$ cat config.mk
export PLATFORM = ihp-sg13g2
export DESIGN_NAME = l2_cache
export DESIGN_NICKNAME = d
export VERILOG_FILES = /design/src/rtl/l2_pkg.sv /design/src/rtl/l2_line_store.sv /design/src/rtl/l2_cache.sv
export SDC_FILE = /design/constraint.sdc
export NUM_CORES = 2
export LEC_CHECK = 0
export ABC_AREA = 1
export CAP_MARGIN = 10
export CORE_UTILIZATION = 55
export DETAILED_ROUTE_END_ITERATION = 6
export DONT_BUFFER_PORTS = 1
export PLACE_DENSITY_LB_ADDON = 0.3
export SETUP_SLACK_MARGIN = 0.05
export SKIP_CTS_REPAIR_TIMING = 1
export SLEW_MARGIN = 10
export SYNTH_ARGS = -nofsm -noshare
export SYNTH_HDL_FRONTEND = slang
export SYNTH_HIERARCHICAL = 1
export SYNTH_SLANG_ARGS = --single-unit
$ cat constraint.sdc
create_clock -name clk -period 5.2 [get_ports clk]
set_input_delay 0.26 -clock clk [delete_from_list [all_inputs] [get_ports clk]]
set_output_delay 0.26 -clock clk [all_outputs]
set_load 0.005 [all_outputs]
$ cat src/rtl/l2_pkg.sv
// Shared state encoding and widths for the direct-mapped, write-back L2 cache.
package l2_pkg;
  localparam int LINE_W     = 128;
  localparam int MEM_ADDR_W = 28;

  typedef enum logic [2:0] {
    ST_IDLE    = 3'd0,
    ST_COMPARE = 3'd1,
    ST_WBACK   = 3'd2,
    ST_FETCH   = 3'd3,
    ST_RESP    = 3'd4
  } state_t;
endpackage

$ cat src/rtl/l2_line_store.sv
// Per-line data/tag/valid/dirty storage: asynchronous read by index, one synchronous
// write port, and asynchronous clear of the status bits on reset.
module l2_line_store
  import l2_pkg::*;
#(
  parameter int LINES  = 16,
  parameter int IDX    = $clog2(LINES),
  parameter int TAGLEN = MEM_ADDR_W - IDX
) (
  input  logic              clk,
  input  logic              rst,
  input  logic [IDX-1:0]    idx,
  output logic [LINE_W-1:0] rd_data,
  output logic [TAGLEN-1:0] rd_tag,
  output logic              rd_valid,
  output logic              rd_dirty,
  input  logic              we,
  input  logic [LINE_W-1:0] wr_data,
  input  logic [TAGLEN-1:0] wr_tag,
  input  logic              wr_valid,
  input  logic              wr_dirty
);
  logic [LINE_W-1:0] data_r [LINES];
  logic [TAGLEN-1:0] tag_r  [LINES];
  logic [LINES-1:0]  valid_r;
  logic [LINES-1:0]  dirty_r;

  assign rd_data  = data_r[idx];
  assign rd_tag   = tag_r[idx];
  assign rd_valid = valid_r[idx];
  assign rd_dirty = dirty_r[idx];

  // Payload arrays: no reset, contents only matter once the line is valid.
  always_ff @(posedge clk) begin
    if (we) begin
      data_r[idx] <= wr_data;
      tag_r[idx]  <= wr_tag;
    end
  end

  // Status bits: a reset during a refill or install leaves that line invalid.
  always_ff @(posedge clk or posedge rst) begin
    if (rst) begin
      valid_r <= {LINES{1'b0}};
      dirty_r <= {LINES{1'b0}};
    end else if (we) begin
      valid_r[idx] <= wr_valid;
      dirty_r[idx] <= wr_dirty;
    end
  end
endmodule

$ cat src/rtl/l2_cache.sv
// Direct-mapped, write-back, write-allocate L2 cache between the L1 line interface
// and main memory; one outstanding request, all outputs registered.
module l2_cache
  import l2_pkg::*;
#(
  parameter int LINES  = 16,
  parameter int TAGLEN = 28 - $clog2(LINES)
) (
  input  logic                  clk,
  input  logic                  proc_reset,
  input  logic                  read,
  input  logic                  write,
  input  logic [29:0]           addr,
  input  logic [LINE_W-1:0]     wdata,
  output logic [LINE_W-1:0]     rdata,
  output logic                  ready,
  output logic                  stall,
  output logic                  mem_read,
  output logic                  mem_write,
  output logic [MEM_ADDR_W-1:0] mem_addr,
  output logic [LINE_W-1:0]     mem_wdata,
  input  logic [LINE_W-1:0]     mem_rdata,
  input  logic                  mem_ready
);
  localparam int IDX = $clog2(LINES);

  state_t                  state_r, state_s;
  logic [IDX-1:0]          idx_s;
  logic [TAGLEN-1:0]       tag_s;
  logic [LINE_W-1:0]       line_data_s;
  logic [TAGLEN-1:0]       line_tag_s;
  logic                    line_valid_s, line_dirty_s;
  logic                    hit_s, victim_dirty_s;
  logic                    we_s, wr_dirty_s;
  logic [LINE_W-1:0]       wr_data_s;
  logic                    rdata_ld_s, maddr_ld_s, mwdata_ld_s;
  logic [LINE_W-1:0]       rdata_nxt_s;
  logic [MEM_ADDR_W-1:0]   maddr_nxt_s;
  logic                    unused_addr_s;

  assign idx_s          = addr[IDX+1:2];
  assign tag_s          = addr[29:IDX+2];
  assign unused_addr_s  = ^addr[1:0];
  assign hit_s          = line_valid_s && (line_tag_s == tag_s);
  assign victim_dirty_s = line_valid_s && line_dirty_s;

  l2_line_store #(.LINES(LINES), .IDX(IDX), .TAGLEN(TAGLEN)) u_store (
    .clk      (clk),
    .rst      (proc_reset),
    .idx      (idx_s),
    .rd_data  (line_data_s),
    .rd_tag   (line_tag_s),
    .rd_valid (line_valid_s),
    .rd_dirty (line_dirty_s),
    .we       (we_s),
    .wr_data  (wr_data_s),
    .wr_tag   (tag_s),
    .wr_valid (1'b1),
    .wr_dirty (wr_dirty_s)
  );

  // Next state, line-store writes and datapath load enables.
  always_comb begin
    state_s     = state_r;
    we_s        = 1'b0;
    wr_data_s   = wdata;
    wr_dirty_s  = 1'b1;
    rdata_ld_s  = 1'b0;
    rdata_nxt_s = line_data_s;
    maddr_ld_s  = 1'b0;
    maddr_nxt_s = addr[29:2];
    mwdata_ld_s = 1'b0;
    case (state_r)
      ST_IDLE: begin
        if (read || write) state_s = ST_COMPARE;
        else               state_s = ST_IDLE;
      end
      ST_COMPARE: begin
        if (hit_s) begin
          we_s       = write;
          rdata_ld_s = !write;
          state_s    = ST_RESP;
        end else if (victim_dirty_s) begin
          maddr_ld_s  = 1'b1;
          maddr_nxt_s = {line_tag_s, idx_s};
          mwdata_ld_s = 1'b1;
          state_s     = ST_WBACK;
        end else if (write) begin
          // A full-line write needs no fetch.
          we_s    = 1'b1;
          state_s = ST_RESP;
        end else begin
          maddr_ld_s = 1'b1;
          state_s    = ST_FETCH;
        end
      end
      ST_WBACK: begin
        if (!mem_ready) begin
          state_s = ST_WBACK;
        end else if (write) begin
          we_s    = 1'b1;
          state_s = ST_RESP;
        end else begin
          maddr_ld_s = 1'b1;
          state_s    = ST_FETCH;
        end
      end
      ST_FETCH: begin
        if (mem_ready) begin
          we_s        = 1'b1;
          wr_data_s   = mem_rdata;
          wr_dirty_s  = 1'b0;
          rdata_ld_s  = 1'b1;
          rdata_nxt_s = mem_rdata;
          state_s     = ST_RESP;
        end else begin
          state_s = ST_FETCH;
        end
      end
      ST_RESP: state_s = ST_IDLE;
      default: state_s = ST_IDLE;
    endcase
  end

  // State register; control outputs are registered from the next state so they align with it.
  always_ff @(posedge clk or posedge proc_reset) begin
    if (proc_reset) begin
      state_r   <= ST_IDLE;
      ready     <= 1'b0;
      stall     <= 1'b0;
      mem_read  <= 1'b0;
      mem_write <= 1'b0;
    end else begin
      state_r   <= state_s;
      ready     <= (state_s == ST_RESP);
      stall     <= (state_s == ST_WBACK) || (state_s == ST_FETCH);
      mem_read  <= (state_s == ST_FETCH);
      mem_write <= (state_s == ST_WBACK);
    end
  end

  // Data output registers: response line, memory address and victim line.
  always_ff @(posedge clk or posedge proc_reset) begin
    if (proc_reset) begin
      rdata     <= {LINE_W{1'b0}};
      mem_addr  <= {MEM_ADDR_W{1'b0}};
      mem_wdata <= {LINE_W{1'b0}};
    end else begin
      if (rdata_ld_s)  rdata     <= rdata_nxt_s;
      if (maddr_ld_s)  mem_addr  <= maddr_nxt_s;
      if (mwdata_ld_s) mem_wdata <= line_data_s;
    end
  end
endmodule

==> out/results.tsv <==
metric	value	unit
die height	711	um
distinct cell type count after synthesis	25	
gate family responsible for the most delay along the worst path	buffers and inverters	
number of violations reported at the end of detailed-routing iteration 0	7391	
number of global-route vias before repair	113000	
Die X-Extent	711	um
leading post-synthesis cells by instance count	sg13g2_nand2_1, sg13g2_dfrbpq_1, sg13g2_nor2_1	
kind of critical path	in -> reg	
cell with the most instances after synthesis	sg13g2_nand2_1	
portion of the post-synthesis area used by sequential elements	0.537	
Detailed Place HPWL	435000	um
IR Drop Worst-Case VDD	8.81	mV
Cell Rows	178	
actual slew at the worst max-slew pin	1.04	ns
top area cells in the synthesized netlist	sg13g2_dfrbpq_1, sg13g2_nand2_1, sg13g2_o21ai_1, sg13g2_nor2_1, sg13g2_nand3_1	
DR DRC count	0	
clock slew seen by the registers of the worst setup and hold paths	0.02	ns
worst-skew pair later-pin latency	0.49	ns
worst relative slew slack	0.587	
number of cells on the critical path	36	
layout cell share with drive strength beyond 1	0.0541	
Final Instance Area	293000	um^2
Worst EP required	5.54	ns
critical path startpoint category	input port	
class of the most critical hold timing path	in -> reg	
WL Metal2	292000	um
endpoint type of the worst setup path	flip-flop	
Metal4 routed WL	31000	um
standard cell with the maximum stage delay on the critical path	sg13g2_buf_1	
Most used DFF post-synth	sg13g2_dfrbpq_1	
routed via count	118000	
number of cells after detailed placement	19500	
Longest Clk Path Bufs	4	
DRT Pass-1 Iters	5	
Synth Warn #	4	
final estimated routing congestion in global placement	0.514	
crit path launch	addr[2]	
initial core utilization	0.553	
FMAX	0.218	GHz
largest net degree at the start of global routing	363	
worst setup path end	u_store/tag_r[5][9]$_DFFE_PP_	
layout-stage area growth over the synthesis result	16.8	%
Routed Metal3 length	259000	um
total count of hold-check failures in the final report	0	
first-pass GRT wire length	846000	um
crit share post-route	0.882	
crit-path max FO	111	
library cell appearing most often on the critical path	sg13g2_buf_1	
Largest stage delay, worst path	0.26	ns
final total power	76.4	mW
mean instance size in the synthesized netlist	15.6	um^2
Setup Viol. Count Final	0	
area of the die	505000	um^2
total clock buffers created by CTS	426	
worst reg2reg startpoint	ready$_DFF_PP0_	
total of buffers placed on input and output ports	0	
violated checks	max-fanout violations	
number of antenna violations at the first check in global routing	10	
reg2reg setup slack	0.96	ns
max-fanout violation count	2	
Post-Synthesis Cell Area	251000	um^2
number of standard cells after synthesis	16100	
final setup slack of the worst path	0.615	ns
placeable core region	454000	um^2
worst path bufs/invs	16	
result of the run	finished with violations	
DRT Wirelength	582000	um
worst reg-to-reg path cell count	15	
final-report max-slew violation count	0	
vias per std cell	5.86	
post-layout minimum cycle time	4.59	ns
critical path data arrival time	4.93	ns
number of H-tree levels	6	
root buf cell	sg13g2_buf_16	
setup clock skew after layout	0.0171	ns
number of nets still failing antenna checks after routing	0	
TritonCTS clock tree	done	
#FFs+latches synth	2753	
Top-Level Pins	579	
clock sink count	2753	
post-layout net count	20400	
worst setup timing slack at the placement stage	-0.134	ns
average wire per cell in the routed design	28.8	um
leakage power total	11900	nW
grt ovf	0	
max cap viols	0	
fraction of synthesized cell area taken by the top area cell type	0.537	
Post-Place Cell Area	268000	um^2
biggest area consumer among synthesized cells	sg13g2_dfrbpq_1	
power density over cell area	260	nW/um^2
fin cells	20200	
# Taps	0	
global routing usage summed across all routing layers	0.140	
r2r endpoint	u_store/tag_r[5][9]$_DFFE_PP_	
layer usage:
| metal | share of wire | global-route usage |
|---|---|---|
| Metal2 | 0.50 | 0.335 |
| Metal3 | 0.44 | 0.230 |
| Metal4 | 0.053 | 0.00561 |
| Metal5 | 0.0010 | 0 |
cell usage in the layout, fill, tap and decap left out:
cell                  count
sg13g2_nor2_2            16
sg13g2_nor2_1          2316
sg13g2_inv_2              4
sg13g2_buf_2            281
sg13g2_buf_8            126
sg13g2_dlygate4sd3_1    240
sg13g2_antennanp         31
sg13g2_buf_1           1724
sg13g2_dfrbpq_1        2753
sg13g2_xnor2_1           24
sg13g2_nor4_1             1
sg13g2_inv_1            424
sg13g2_buf_16           483
sg13g2_nand2_1         4706
sg13g2_nor3_2             3
sg13g2_nand4_1            1
sg13g2_nor3_1             2
sg13g2_nand3_1         1396
sg13g2_and2_1             1
sg13g2_nand2_2           33
sg13g2_nand2b_1          34
sg13g2_buf_4            129
sg13g2_nor2b_1          154
sg13g2_tiehi           2433
sg13g2_nand2b_2          16
sg13g2_o21ai_1         1949
sg13g2_a21oi_1          928
registers in the layout (all words and copies together) (netlist names):
signal and count:
mem_read 1, u_store/valid_r 16, mem_write 1, u_store/tag_r 384, u_store/dirty_r 16, ready 1
state_r 2, u_store/data_r 2048, mem_wdata 128, mem_addr 28, rdata 128
how the worst min path moves through the flow:
stage / startpoint / end / slack (ns) / cells after the start
final: mem_rdata[5] / rdata[5]$_DFFE_PP0P_ / 0.13 / 4
after global routing: addr[12] / mem_addr[10]$_DFFE_PP0P_ / 0.004 / 3
after CTS: addr[4] / mem_addr[2]$_DFFE_PP0P_ / -0.32 / 2
after detailed placement: u_store/data_r[11][90]$_DFFE_PP_ / u_store/data_r[11][90]$_DFFE_PP_ / 0.28 / 2
after global placement: u_store/data_r[11][90]$_DFFE_PP_ / u_store/data_r[11][90]$_DFFE_PP_ / 0.28 / 2
after floorplan: u_store/data_r[1][0]$_DFFE_PP_ / u_store/data_r[1][0]$_DFFE_PP_ / 0.27 / 2
where the power goes:
part	internal (mW)	switching [mW]
Sequential	42.1	3.48
Combinational	4.49	6.68
Clock	13.0	6.63
worst reg2reg max path, delay by kind of cell, from the launching register on:
family                 cells  stage delay, ns
AO/OA/AOI/OAI              3            0.46
flip-flops                 1            0.23
buffers and inverters      7            2.12
AND/OR/NAND/NOR            5            1.31
logic make-up after synthesis:
kind of cell	count (synthesis)	synth area share
AND/OR/NAND/NOR	8679	0.263
AO/OA/AOI/OAI	2877	0.104
flip-flops	2753	0.537
buffers and inverters	1795	0.0944
XOR/XNOR	24	0.00139
other	2	0.0000578
final cells by class:
| class | count | area [um^2] |
|---|---|---|
| Antenna cell | 31 | 169 |
| Clock buffer | 466 | 21100 |
| Clock inverter | 1 | 7.26 |
| Fill cell | 22500 | 161000 |
| Inverter | 427 | 2330 |
| Multi-Input combinational cell | 11600 | 92600 |
| Sequential cell | 2753 | 135000 |
| Tie cell | 2433 | 17700 |
| Timing Repair Buffer | 2517 | 24600 |
stage by stage:
step / utilization / hold slack (ns) / TNS, ns
floorplan: - / 0.266 / 0
global placement: 0.590 / 0.276 / 0
detailed placement: 0.590 / 0.279 / -0.805
CTS: 0.637 / -0.321 / 0
global route: 0.646 / 0.00373 / -21.34
finish: 0.646 / 0.132 / 0
Power figures use the tool's default switching activity.
